--- src/rtl/mul_exec_datapath.sv ---
// mul_exec_datapath: registered state plus 32x32 signed radix-4 Booth datapath, one step per EXEC cycle.
// Ports: clk, reset_n (async active-low), op_clear (sync clear), op_start (capture in IDLE),
//   multiplicand/multiplier (signed operands), next_state (from next-state logic) ->
//   state, exec_count_out (Booth step index), result (signed product), op_done (state==DONE).
// Optional: MUL_ZERO_SKIP_EN finishes zero-operand products after one EXEC cycle.
module mul_exec_datapath #(
  parameter int         WIDTH = 32,
  parameter logic [1:0] IDLE  = 2'b00,
  parameter logic [1:0] EXEC  = 2'b01,
  parameter logic [1:0] DONE  = 2'b10
) (
  input  logic               clk,
  input  logic               reset_n,
  input  logic               op_clear,
  input  logic               op_start,
  input  logic [WIDTH-1:0]   multiplicand,
  input  logic [WIDTH-1:0]   multiplier,
  input  logic [1:0]         next_state,
  output logic [1:0]         state,
  output logic [3:0]         exec_count_out,
  output logic [2*WIDTH-1:0] result,
  output logic               op_done
);
  localparam int AW = WIDTH + 2;
  logic [1:0]         state_q;
  logic [3:0]         cnt_q, cnt_d;
  logic [WIDTH-1:0]   m_q, m_d, q_q, q_d;
  logic [AW-1:0]      a_q, a_d, m_ext, addend, sum;
  logic               qm1_q, qm1_d, skip_q, skip_d;
  logic [2*WIDTH-1:0] res_q, res_d;
  logic [AW+WIDTH:0]  shifted;
  logic [2:0]         sel;
  logic               capture, exec, zero;
`ifdef MUL_ZERO_SKIP_EN
  // q_q still holds the original multiplier before the first step
  assign zero = state_q == EXEC && !op_clear && cnt_q == 4'd0 && (m_q == '0 || q_q == '0);
`else
  assign zero = 1'b0;
`endif
  always_comb begin
    capture = state_q == IDLE && op_start && !op_clear;
    exec    = state_q == EXEC && !op_clear;
    m_ext   = {{2{m_q[WIDTH-1]}}, m_q};
    sel     = {q_q[1:0], qm1_q};
    addend  = (sel == 3'b001 || sel == 3'b010) ? m_ext :
              sel == 3'b011 ? m_ext << 1 :
              sel == 3'b100 ? -(m_ext << 1) :
              (sel == 3'b101 || sel == 3'b110) ? -m_ext : '0;
    sum     = a_q + addend;
    shifted = $signed({sum, q_q, qm1_q}) >>> 2;
    m_d     = capture ? multiplicand : m_q;
    a_d     = (op_clear || capture) ? '0 : exec ? shifted[AW+WIDTH:WIDTH+1] : a_q;
    q_d     = op_clear ? '0 : capture ? multiplier : exec ? shifted[WIDTH:1] : q_q;
    qm1_d   = (op_clear || capture) ? 1'b0 : exec ? shifted[0] : qm1_q;
    cnt_d   = zero ? 4'hf : exec ? cnt_q + 4'd1 : 4'd0;
    skip_d  = zero;
    res_d   = (op_clear || zero) ? '0 :
              (exec && cnt_q == 4'hf && !skip_q) ? shifted[2*WIDTH:1] : res_q;
  end
  always_ff @(posedge clk or negedge reset_n) begin
    if (!reset_n) begin
      state_q <= IDLE;
      cnt_q   <= '0;
      m_q     <= '0;
      a_q     <= '0;
      q_q     <= '0;
      qm1_q   <= 1'b0;
      skip_q  <= 1'b0;
      res_q   <= '0;
    end else begin
      state_q <= next_state;
      cnt_q   <= cnt_d;
      m_q     <= m_d;
      a_q     <= a_d;
      q_q     <= q_d;
      qm1_q   <= qm1_d;
      skip_q  <= skip_d;
      res_q   <= res_d;
    end
  end
  assign state          = state_q;
  assign exec_count_out = cnt_q;
  assign result         = res_q;
  assign op_done        = state_q == DONE;
endmodule

--- config.mk ---
export PLATFORM = asap7
export DESIGN_NAME = mul_exec_datapath
export DESIGN_NICKNAME = d
export VERILOG_FILES = /design/src/rtl/mul_exec_datapath.sv
export SDC_FILE = /design/constraint.sdc
export NUM_CORES = 1
export LEC_CHECK = 0
export ABC_CLOCK_PERIOD_IN_PS = 1670
export BUFFER_PORTS_ARGS = -buffer_cell BUFx3_ASAP7_75t_R
export CAP_MARGIN = 30
export CORE_ASPECT_RATIO = 1.25
export CORE_UTILIZATION = 65
export CORNER = TC
export DETAILED_ROUTE_END_ITERATION = 12
export PLACE_DENSITY = 0.88
export SYNTH_ARGS = -nofsm -noshare
export SYNTH_HDL_FRONTEND = slang
export SYNTH_SLANG_ARGS = --single-unit
export TNS_END_PERCENT = 5
--- constraint.sdc ---
# times in ps, capacitances in fF
create_clock -name clk -period 1670 [get_ports clk]
set_input_delay 167 -clock clk [delete_from_list [all_inputs] [get_ports clk]]
set_output_delay 167 -clock clk [all_outputs]
set_load 3 [all_outputs]
# Word level (Yosys, flattened, before mapping)
# Cells that the tools add are included.
[classes]
n_reduce_logical = 12
eq_ne = 9
mux = 14
addsub = 4
[ops]
columns = ["op", "count"]
rows = [
  ["2-to-1 mux 34 bit", 6],
  ["2-to-1 mux 64 bit", 2],
  ["2-to-1 mux 32 bit", 3],
  ["negation 34 bit", 2],
  ["adder 34 bit", 1],
  ["== test 3 bit (second input constant)", 3],
  ["== test 3 x 2 -> 1 bit (second input constant)", 2],
  ["adder 4 x 1 -> 4 bit (second input constant)", 1],
  ["== test 4 bit (second input constant)", 1],
  ["logical AND 1 bit", 4],
  ["2-to-1 mux 4 bit", 1],
  ["nonzero test 2 bit", 2],
  ["== test 3 x 1 -> 1 bit (second input constant)", 1],
  ["logical OR 1 bit", 3],
  ["nonzero test 3 bit", 1],
  ["== test 2 x 1 -> 1 bit (second input constant)", 1],
  ["== test 2 bit (second input constant)", 1],
  ["zero test 2 bit", 1],
  ["2-to-1 mux 1 bit", 2],
  ["zero test 1 bit", 1],
]
[totals]
out_inout_bits = 71
inputBits = 70
word_cells = 46
reg_bits = 169

# Depth between registers and ports, before layout
# Gate-level depths: netlist of the first run.
[logic_depth]
depth_word = 10
mapped_depth = 18
mapped_depth_nobuf = 16

# Worst setup path before layout of the first run
# No wires, ideal clock.
[synth_path]
kind = "reg2reg"
start = "reg m_q[6]"
end = "reg a_q[30]"
n_path_buf = 1
stages_incl_launch_ff = 14
setup_ps = 26.8
period_less_slack_ps = 561.5
required_ps = 1643.2
setup_slack_ps = 1108.5
arrival_time_ps = 534.8
path_cell_list = "DFFASRHQNx1 -> AND4x2 -> BUFx4f -> AND5x1 -> AOI211x1 -> AO221x1 -> NOR2x1 -> XNOR2x2 -> OR4x1 -> OR4x1 -> OA221x2 -> OA211x2 -> XNOR2x1 -> OAI22x1"
[synth_via]
elab_chain_cells = 8
elab_cells_between_ends = 9
cone_classes = "add/sub: 3; mux: 6"
[synth_rtl]
columns = ["item", "line_no", "rtl"]
rows = [
  ["start: declaration", "27", "logic [WIDTH-1:0] m_q, m_d, q_q, q_d;"],
  ["start signal: assignment", "73", "m_q <= m_d;"],
  ["negation 34 bit", "48", "(sel == 3'b101 || sel == 3'b110) ? -m_ext : '0;"],
  ["2-to-1 mux 34 bit", "48", ""],
  ["2-to-1 mux 34 bit", "47", "sel == 3'b100 ? -(m_ext << 1) :"],
  ["2-to-1 mux 34 bit", "46", "sel == 3'b011 ? m_ext << 1 :"],
  ["2-to-1 mux 34 bit (*)", "45", "addend = (sel == 3'b001 || sel == 3'b010) ? m_ext :"],
  ["adder 34 bit (*)", "49", "sum = a_q + addend;"],
  ["2-to-1 mux 34 bit (*) (2 in series)", "52", "a_d = (op_clear || capture) ? '0 : exec ? shifted[AW+WIDTH:WIDTH+1] : a_q;"],
  ["end signal: assignment", "65", "a_q <= '0;"],
  ["end signal: assignment", "74", "a_q <= a_d;"],
  ["end: declaration", "28", "logic [AW-1:0] a_q, a_d, m_ext, addend, sum;"],
]
# Mark *: on every way between the ends. The rest lies on a longest branch, timed or not. The select of a mux whose other input is x is not followed.
# A chain may end at the register's enable or synchronous reset.

# Worst setup path in the final report of the first run
[layout_path]
start = "reg q_q[1]"
end = "reg a_q[24]"
[layout_via]
elab_chain_cells = 9
elab_cells_between_ends = 15
cone_classes = "add/sub: 1; eq/ne: 6; mux: 6; reduce/logical: 2"
[layout_rtl]
columns = ["item", "line_no", "rtl"]
rows = [
  ["start: declaration", "27", ""],
  ["start signal: assignment", "75", "q_q <= q_d;"],
  ["== test 3 bit", "48", ""],
  ["logical OR 1 bit", "48", ""],
  ["2-to-1 mux 34 bit", "48", ""],
  ["2-to-1 mux 34 bit", "47", ""],
  ["2-to-1 mux 34 bit", "46", ""],
  ["2-to-1 mux 34 bit (*)", "45", ""],
  ["adder 34 bit (*)", "49", ""],
  ["2-to-1 mux 34 bit (*) (2 in series)", "52", ""],
]
# Marked as above.

==> qor.yml, run 1 <==
timing:
  skew_ps: 8.61
  min_period_over_period: 0.465
  clock.fmax_ghz: 1.29
  whs_ps: 49.7
  tns_ps: 0
  fin_ws_ps: 894
  finalCriticalPeriod_ps: 776
  setup_viol: 0
  slew_violations: 0
  worst_slew_pin_slew_ps: 250
  relSlewSlack: 0.219
  final_hold_viol_count: 0
  rsz0062_at_grt: "no"
finish:
  fin_util: 0.733
  drive_gt1_frac: 0.307
  antenna_cells: 0
  syn_to_final_growth_pct: 11.9
  nFillCells: 1454
  nets: 1704
synth:
  synth_cells: 1397
  synth-async-reset-ratio: 1.00
  synth_fa_ha_area_frac: 0.0144
  synth_compound_area_frac: 0.288
  synth_xor_area_frac: 0.0617
  ys_seq_elements: 167
  synth_comb_area_leader: "compound AO/OA/AOI/OAI gates"
  syn_area_um2: 188
  synthSimpleGateAreaFrac: 0.221
  ys_types: 47
  yosysSeqAreaShare: 0.337
  yosys_warnings: 1
  synthFlopType: "DFFASRHQNx1"
  syn_avg_cell_area_um2: 0.134
clocking:
  clkSlewWorstSetupHoldPaths_ps: 18
  cts_root_buf: "BUFx4"
  cts_resized: 0
  cts_htree_levels: 4
  cts_sinks: 167
  clk_latency_ps: 91
  clock_path_buffers: 2
  cts_tree: "done"
  cts_buffers: 17
  ctsHoldBuffers: 0
  post-cts-setup-buffers: 0
placed_design:
  place_hpwl_mm: 2.95
  gp_congestion: 0.566
  port_buffers: 140
  post-place-ws_ps: 922
job:
  drv_cap: 0
floorplanning:
  die_y_um: 21.0
  initial_core_util: 0.655
  io_pins: 141
  core-area_um2: 287
  die_w_um: 17.2
  dieArea_um2: 361
  rows: 70
worst_hold_path:
  hp-class: "register to register"
critical_path:
  arrival_ps: 838
  required_ps: 1732
  worstSetupEndpointType: "register"
  critical_path_class: "register to register"
  crit_path_start_kind: "register"
  cp_max_fo: 49
drt:
  drc: 0
  antenna_left: 0
  finalWirelength_mm: 4.03
  wl_per_cell_um: 2.26
  dr.pass1.iters: 4
  drtIter0Drc: 521
  vias_per_cell: 8.09
  num_vias: 14400
outcome:
  status: "finished, final reports clean"
grt:
  grt_usage: 0.135
  grt_pass1_vias: 12800
  grt_first_pass_wirelength_mm: 6.44
  gr-total-overflow: 0
  grt_max_degree: 114
pwr:
  ir_drop_v: 0.000747
  leakagePower_uw: 0.159
  power_density_mw_per_mm2: 1800
per-layer routing:
layer,track usage,up-vias,routed length [µm]
M2,0.316,7802,1330
M7,0,-,0
M5,0.0239,6,71
M3,0.281,1248,2050
M6,0,0,3
M1,-,5302,-
M4,0.0374,89,572
final timing paths:
path | cells past startpoint | slack [ps] | from | endpoint
worst max-delay path | 13 | 894 | q_q[1] | a_q[24]
min in group asynchronous | 1 | 86 | reset_n | exec_count_out[0]
worst max register to register | 13 | 894 | q_q[1] | a_q[24]
worst min register to register | 1 | 50 | q_q[7] | result[5]
worst min-delay path | 1 | 50 | q_q[7] | result[5]
max in group asynchronous | 2 | 1429 | reset_n | result[38]
cells in the mapped netlist (4+ instances only):
library cell,count,area share
AOI21x1,25,0.016
NOR3x1,7,0.0060
DFFASRHQNx1,167,0.34
AO221x1,46,0.036
OAI21x1,75,0.047
BUFx2,84,0.033
AO211x2,6,0.0075
AO22x1,5,0.0035
AND3x1,48,0.022
NOR2x1,62,0.029
AOI211x1,14,0.013
BUFx3,8,0.0037
OR2x2,42,0.020
XOR2x2,6,0.0051
AO21x1,86,0.040
AO31x2,4,0.0050
OA211x2,23,0.014
OA21x2,86,0.047
BUFx6f,4,0.0031
OR5x1,6,0.0037
OA22x2,7,0.0054
AND2x2,46,0.021
AO32x1,9,0.0056
OR4x1,22,0.012
OA31x2,6,0.0070
OR3x1,104,0.048
XNOR2x2,63,0.054
NAND2x1,35,0.016
OAI22x1,28,0.022
OA221x2,5,0.0062
AOI22x1,6,0.0047
MAJx2,19,0.013
AND5x1,19,0.012
AND4x1,29,0.016
NAND3x1,11,0.0094
INVx1,162,0.038
kinds of logic (layout without fill, tap and decap cells):
logic type,count (synthesis),in the layout
AO/OA/AOI/OAI,441,441
AND/OR/NAND/NOR,436,436
buffers and inverters,260,342
flip-flops,167,167
XOR/XNOR,72,72
adder cells (fa/ha/maj),20,20
other,1,167
layout make-up:
type	count	area, µm²	share of cell area
flip-flops and latches	167	63.3	0.301
clock inverters	10	1.46	0.00694
multi-input cells	969	110	0.522
tie cells	167	7.30	0.0348
inverters	162	7.09	0.0337
well taps	140	4.08	0.0194
repair buffers	149	13.1	0.0624
clock buffers	21	3.99	0.0190
stage by stage:
step                area, µm²  std cells  power (µW)
CTS                       210       1785         377
detailed placement        205       1754         276
finish                    210       1785         378
floorplan                 195       1563         258
global placement          205       1754         273
global route              210       1785         390
sequential cells by signal, indices dropped and copies added (netlist names):
signal / cells
state: 2
qm1_q: 1
a_q: 32
q_q: 32
exec_count_out: 4
result: 64
m_q: 32
power breakdown:
group	total, µW	leakage [µW]	switching [µW]	internal [µW]
sequential	112	0.0257	19.1	92.8
clock	102	0.00719	49.1	52.6
combinational	165	0.126	90.6	73.9
total	378	0.159	159	219
worst max-delay path, cell delays in order, from the launching register on:
cell and delay, ps:
DFFASRHQNx1 56, BUFx3 67, INVx1 109, NAND2x1 114, OR3x1 36, AND5x1 64
XNOR2x2 51, OR4x1 43, OR4x1 40, OA211x2 37, OA211x2 41, OA21x2 29
XNOR2x1 25, OAI22x1 18
cells in the final DEF, fill, tap and decap left out, types with 35 or more instances in the layout:
cell,count
OR2x2,42
AO221x1,46
BUFx3,147
OA21x2,86
DFFASRHQNx1,167
INVx1,162
AND3x1,48
AND2x2,46
NOR2x1,62
AO21x1,86
OAI21x1,75
XNOR2x2,63
NAND2x1,35
OR3x1,104
TIEHIx1,167
Note: power is estimated with default switching activity, not from simulation.
==> run 2: changes to the inputs <==
--- a/config.mk
+++ b/config.mk
@@ -5,14 +5,14 @@
 export SDC_FILE = /design/constraint.sdc
 export NUM_CORES = 1
 export LEC_CHECK = 0
-export ABC_CLOCK_PERIOD_IN_PS = 1670
+export ABC_CLOCK_PERIOD_IN_PS = 785
 export BUFFER_PORTS_ARGS = -buffer_cell BUFx3_ASAP7_75t_R
 export CAP_MARGIN = 30
 export CORE_ASPECT_RATIO = 1.25
-export CORE_UTILIZATION = 65
+export CORE_UTILIZATION = 61
 export CORNER = TC
 export DETAILED_ROUTE_END_ITERATION = 12
-export PLACE_DENSITY = 0.88
+export PLACE_DENSITY = 0.83
 export SYNTH_ARGS = -nofsm -noshare
 export SYNTH_HDL_FRONTEND = slang
 export SYNTH_SLANG_ARGS = --single-unit
==> constraint.sdc (replaced) <==
# times in ps, capacitances in fF
create_clock -name clk -period 785 [get_ports clk]
set_input_delay 78.5 -clock clk [delete_from_list [all_inputs] [get_ports clk]]
set_output_delay 78.5 -clock clk [all_outputs]
set_load 3 [all_outputs]
==> run 2 against run 1 <==
Against the previous run: cell area is 1.7% higher; critical path depth stayed put; worst setup slack lost 790 ps; sequential share of layout area decreased by 0.52 points; highest routed layer is now M5; count of clock-buffer cells in the layout decreased by 3; final cell count increased by 2.5%; clock skew is 0.90 ps higher.
==> qor.yml, run 2 (same netlist as run 1, synthesis figures left out) <==
critical_path:
  reg2reg_to: "a_q[30]"
  critical_path_class: "register to register"
  reg2reg_slack_ps: 102  # -792 ps
  reg2reg_depth: 13  # unchanged
  critPathMaxStageDelay_ps: 100  # -14 ps
  worstSetupEndpointType: "register"
  critical_path.slowest_cell: "DFFASRHQNx1"
  cp_max_fo: 22  # -55%
  setup.worst_path.start: "m_q[2]"
  crit_path_start_kind: "register"
  worstReg2RegStart: "m_q[2]"
  required_ps: 849  # -883 ps
  crit_path_cell_trace: "AND4x1, AND4x1, BUFx3, AND5x1, OR3x1, AOI211x1, XNOR2x1, OR4x1, OR4x1, OA221x2, OA211x2, XNOR2x1, OAI22x1"
  arrival_ps: 748  # -91 ps
worst_hold_path:
  hp-class: "primary input to register"
  hold_depth: 2  # +1
  hp-start: "multiplicand[1]"
  min_to: "m_q[1]"
floorplanning:
  die_y_um: 21.6  # +2.9%
  die_w_um: 17.7  # +2.9%
  core-area_um2: 304  # +6.2%
  io_pins: 141  # unchanged
  initial_core_util: 0.617  # -0.0380
  rows: 72  # +2.9%
  dieArea_um2: 383  # +5.9%
grt:
  grt_first_pass_wirelength_mm: 6.45  # +0.20%
  grt_pass1_vias: 12800  # +0.031%
  grt_max_degree: 114  # unchanged
  gr-total-overflow: 0  # unchanged
  grt_usage: 0.128  # -0.00692
timing:
  min_period_over_period: 0.870  # +0.406
  skew_ps: 9.50  # +0.899 ps
  rsz0062_at_grt: "no"
  setup_viol: 0  # unchanged
  slew_violations: 0  # unchanged
  final_hold_viol_count: 0  # unchanged
  tns_ps: 0  # unchanged
  clock.fmax_ghz: 1.46  # +14%
  finalCriticalPeriod_ps: 683  # -93.0 ps
  relSlewSlack: 0.0305  # -0.188
  worst_slew_pin_slew_ps: 310  # +60.2 ps
finish:
  drive_gt1_frac: 0.324  # +0.0169
  mostFrequentLayoutCells: "DFFASRHQNx1 (167), TIEHIx1 (167), INVx1 (162), BUFx3 (154), OR3x1 (104)"
  fin_util: 0.702  # -0.0304
  nFillCells: 1626  # +12%
  antenna_cells: 0  # unchanged
  syn_to_final_growth_pct: 13.8
  largest_reg_flops: 64  # unchanged
  nets: 1745  # +2.4%
clocking:
  cts_sinks: 167  # unchanged
  cts_tree: "done"
  clock_path_buffers: 2  # unchanged
  post-cts-setup-buffers: 0  # unchanged
  clk_latency_ps: 93  # +2 ps
  cts_buffers: 17  # unchanged
  cts_htree_levels: 4  # unchanged
  cts_root_buf: "BUFx4"
  clkSlewWorstSetupHoldPaths_ps: 17  # about the same
placed_design:
  place_hpwl_mm: 3.04  # +2.9%
  port_buffers: 140  # unchanged
  gp_congestion: 0.571  # +0.97%
job:
  drv_cap: 0  # unchanged
drt:
  finalWirelength_mm: 4.09  # +1.4%
  antenna_left: 0  # unchanged
  drtIter0Drc: 514  # -1.3%
  wl_per_cell_um: 2.23  # -1.1%
  vias_per_cell: 7.92  # -2.2%
  dr.pass1.iters: 4  # unchanged
  drc: 0  # unchanged
  num_vias: 14500  # +0.28%
outcome:
  status: "finished, final reports clean"
pwr:
  power_density_mw_per_mm2: 3770  # +110%
  leakagePower_uw: 0.163  # +2.6%
  ir_drop_v: 0.00225  # +200%
-- run 2: changes by cell type in the layout (fill, tap and decap cells not counted), sizes merged --
cell,delta
BUF,+38
CKINVDC,+1
INV,+2
-- run 2: per-stage QoR --
step                      instances  power [µW]  area (µm²)  worst slack, ps  hold slack, ps
final                          1830         806         214              102            5.32
after global routing           1830         832         214             90.1          0.0386
after CTS                      1802         802         212              112            2.33
after detailed placement       1769         590         206              121            56.2
after global placement         1769         586         206              130            55.2
after floorplan                1563         548         195              223            54.8
-- run 2: where the power goes --
group	total [µW]	leakage (µW)	internal [µW]	switching, µW
clock	214	0.00705	105	109
combinational	358	0.131	161	196
sequential	235	0.0257	197	37.8
total	806	0.163	464	343
-- run 2: worst max path at each step --
stage / to / slack (ps) / depth (start not counted)
4_1_cts: a_q[30] / 112 / 13
6_report: a_q[30] / 102 / 13
3_3_place_gp: result[62] / 130 / 13
3_5_place_dp: result[62] / 121 / 13
5_1_grt: a_q[30] / 90 / 13
2_1_floorplan: a_q[30] / 223 / 13
-- run 2: what timing repair did --
action	CTS	global route
endpoints found under the hold margin	2	31
gates resized for setup	0	0
hold buffers	2	28
-- run 2: critical path, delay by kind of cell (launching register included) --
| kind | cells | cell delay, ps |
|---|---|---|
| AOI/OAI and AO/OA | 4 | 118 |
| xor gates and xnor gates | 2 | 72 |
| buffers and inverters | 1 | 50 |
| DFF | 1 | 100 |
| and+or+nand+nor | 6 | 305 |
-- run 2: cell type report --
cell class | instances | area, µm² | share of cell area
multi-input cells | 969 | 110 | 0.513
flip-flops and latches | 167 | 63.3 | 0.296
repair buffers | 190 | 16.5 | 0.0774
tie cells | 167 | 7.30 | 0.0342
inverters | 162 | 7.09 | 0.0331
well taps | 144 | 4.20 | 0.0196
clock buffers | 18 | 3.57 | 0.0167
clock inverters | 13 | 2.00 | 0.00934
-- run 2: per-layer routing --
metal / up-vias / wire length, µm / global-route usage / share of wire
M1: 5383 / - / - / -
M2: 7885 / 1400 / 0.297 / 0.34
M3: 1133 / 2080 / 0.267 / 0.51
M4: 87 / 514 / 0.0338 / 0.13
M5: 0 / 92 / 0.0259 / 0.023
M6: 0 / 0 / 0 / 0
M7: - / 0 / 0 / 0
==> run 3: changes to the inputs <==
--- a/config.mk
+++ b/config.mk
@@ -6,7 +6,7 @@
 export NUM_CORES = 1
 export LEC_CHECK = 0
 export ABC_CLOCK_PERIOD_IN_PS = 785
-export BUFFER_PORTS_ARGS = -buffer_cell BUFx3_ASAP7_75t_R
+export BUFFER_PORTS_ARGS = -buffer_cell BUFx4_ASAP7_75t_R
 export CAP_MARGIN = 30
 export CORE_ASPECT_RATIO = 1.25
 export CORE_UTILIZATION = 61
==> run 3 against run 2 <==
Against the previous run: cell area about the same; sequential share of layout area about the same; final cell count decreased by 1.5%; register-to-register slack improved by 8 ps; flip-flop and latch count unchanged; clock power about the same; first-iteration DRC count decreased by 12%; core utilization about the same; non-clock buffer count decreased by 29; global-route usage increased by 0.077 points; critical path depth unchanged.
==> qor.yml, run 3 (same netlist as run 1, synthesis figures left out) <==
finish:
  nets: 1716  # -1.7%
  largest_reg_flops: 64  # unchanged
  antenna_cells: 0  # unchanged
  syn_to_final_growth_pct: 13.7  # about the same
  drive_gt1_frac: 0.312  # -0.0114
  nFillCells: 1619  # -0.43%
  mostFrequentLayoutCells: "DFFASRHQNx1 (167), TIEHIx1 (167), INVx1 (162), BUFx4 (141), OR3x1 (104)"
timing:
  slew_violations: 0  # unchanged
  setup_viol: 0  # unchanged
  final_hold_viol_count: 0  # unchanged
  clock.fmax_ghz: 1.48  # +1.2%
  worst_slew_pin_slew_ps: 226  # -84.5 ps
  tns_ps: 0  # unchanged
  finalCriticalPeriod_ps: 675  # -8.03 ps
  min_period_over_period: 0.860  # -0.0102
  rsz0062_at_grt: "no"
  relSlewSlack: 0.294  # +0.264
  skew_ps: 11.0  # +1.54 ps
clocking:
  cts_buffers: 17  # unchanged
  clock_path_buffers: 2  # unchanged
  cts_tree: "done"
  cts_resized: 0  # unchanged
  clk_latency_ps: 93  # about the same
  clkSlewWorstSetupHoldPaths_ps: 18  # about the same
  cts_sinks: 167  # unchanged
  cts_root_buf: "BUFx4"
  cts_htree_levels: 4  # unchanged
job:
  drv_cap: 0  # unchanged
critical_path:
  critPathMaxStageDelay_ps: 100  # about the same
  worstSetupEndpointType: "register"
  reg2reg_depth: 13  # unchanged
  cp_max_fo: 22  # unchanged
  arrival_ps: 740  # -8 ps
  reg2reg_to: "a_q[30]"
  required_ps: 850  # about the same
  reg2reg_slack_ps: 110  # +8 ps
  worstReg2RegStart: "m_q[2]"
  crit_path_start_kind: "register"
  setup.worst_path.start: "m_q[2]"
  critical_path_class: "register to register"
  critical_path.slowest_cell: "DFFASRHQNx1"
  worstSetupEndpoint: "a_q[30]"
  crit_path_cell_trace: "AND4x1, AND4x1, BUFx3, AND5x1, OR3x1, AOI211x1, XNOR2x1, OR4x1, OR4x1, OA221x2, OA211x2, XNOR2x1, OAI22x1"
placed_design:
  place_hpwl_mm: 3.02  # -0.63%
  port_buffers: 140  # unchanged
  gp_congestion: 0.589  # +3.0%
floorplanning:
  dieArea_um2: 383  # unchanged
  rows: 72  # unchanged
  die_w_um: 17.7  # unchanged
  initial_core_util: 0.617  # unchanged
  die_y_um: 21.6  # unchanged
  core-area_um2: 304  # unchanged
  io_pins: 141  # unchanged
worst_hold_path:
  hp-class: "primary input to register"
pwr:
  ir_drop_v: 0.00181  # -20%
  leakagePower_uw: 0.164  # +0.37%
  power_density_mw_per_mm2: 3760  # -0.30%
  totalPowerFinal_uw: 804  # -0.35%
outcome:
  status: "finished, final reports clean"
grt:
  grt_max_degree: 115  # +0.88%
  grt_usage: 0.129  # +0.000771
  grt_pass1_vias: 12800  # +0.047%
  grt_first_pass_wirelength_mm: 6.48  # +0.48%
  use_m2: 0.310  # +0.0133
  use_m4: 0.0262  # -0.00756
  grt-busiest-layer: "M2"
  gr-total-overflow: 0  # unchanged
  m3_usage: 0.267  # -0.000786
drt:
  dr.pass1.iters: 4  # unchanged
  wl_per_cell_um: 2.26  # +1.1%
  drtIter0Drc: 454  # -12%
  antenna_left: 0  # unchanged
  finalWirelength_mm: 4.07  # -0.49%
  num_vias: 14300  # -1.2%
  drc: 0  # unchanged
  vias_per_cell: 7.94  # +0.30%
-- run 3: cell types whose count changed in the layout (fill, tap and decap cells not counted), sizes merged --
cell and change:
BUF -28, INV -1, CKINVDC +1
-- run 3: repair_timing --
action / 4_1_cts / 5_1_grt
endpoints found under the setup margin: 0 / 0
endpoints found under the hold margin: 2 / 3
hold buffers: 2 / 1
setup buffers: 0 / 0
-- run 3: worst min path at each step --
stage / from / end / slack [ps] / cells past startpoint
3_5_place_dp: q_q[16] / result[14] / 56 / 1
4_1_cts: reset_n / exec_count_out[2] / 3 / 1
2_1_floorplan: q_q[12] / result[10] / 55 / 1
3_3_place_gp: q_q[13] / result[11] / 55 / 1
5_1_grt: multiplicand[28] / m_q[28] / 7 / 2
6_report: multiplicand[20] / m_q[20] / 12 / 2
-- run 3: power breakdown --
part	switching (µW)	leakage, µW	internal [µW]	total (µW)
logic	196	0.132	161	357
registers	37.3	0.0257	197	235
clock network	110	0.00690	102	212
-- run 3: layout make-up --
class,count,area [µm²],area share
Tie cell,167,7.30,0.0342
Tap cell,144,4.20,0.0197
Sequential cell,167,63.3,0.296
Clock buffer,19,3.51,0.0164
Timing Repair Buffer,161,16.3,0.0761
Inverter,162,7.09,0.0332
Multi-Input combinational cell,969,110,0.514
Clock inverter,13,2.23,0.0104
-- run 3: worst max-delay path: cells and delay by family, from the launching register on --
| family | cells | cell delay [ps] |
|---|---|---|
| and+or+nand+nor | 6 | 304 |
| AOI/OAI and AO/OA | 4 | 118 |
| xor gates and xnor gates | 2 | 71 |
| buffers and inverters | 1 | 50 |
| DFF | 1 | 100 |
-- run 3: stage by stage --
stage	std cells	util	setup WS (ps)	hold WS (ps)	instance area, µm²
2_1_floorplan	1563	-	223	54.8	195
3_3_place_gp	1767	0.682	128	55.2	208
3_5_place_dp	1767	0.682	121	55.9	208
4_1_cts	1801	0.702	113	3.13	214
5_1_grt	1802	0.702	99.3	6.66	214
6_report	1802	0.702	110	11.9	214
-- run 3: metal layers --
layer,wire (µm),vias to the layer above,share of wire
M2,1430,7901,0.35
M7,0,-,0
M5,76,0,0.019
M6,0,0,0
M4,488,72,0.12
M1,-,5326,-
M3,2070,1010,0.51
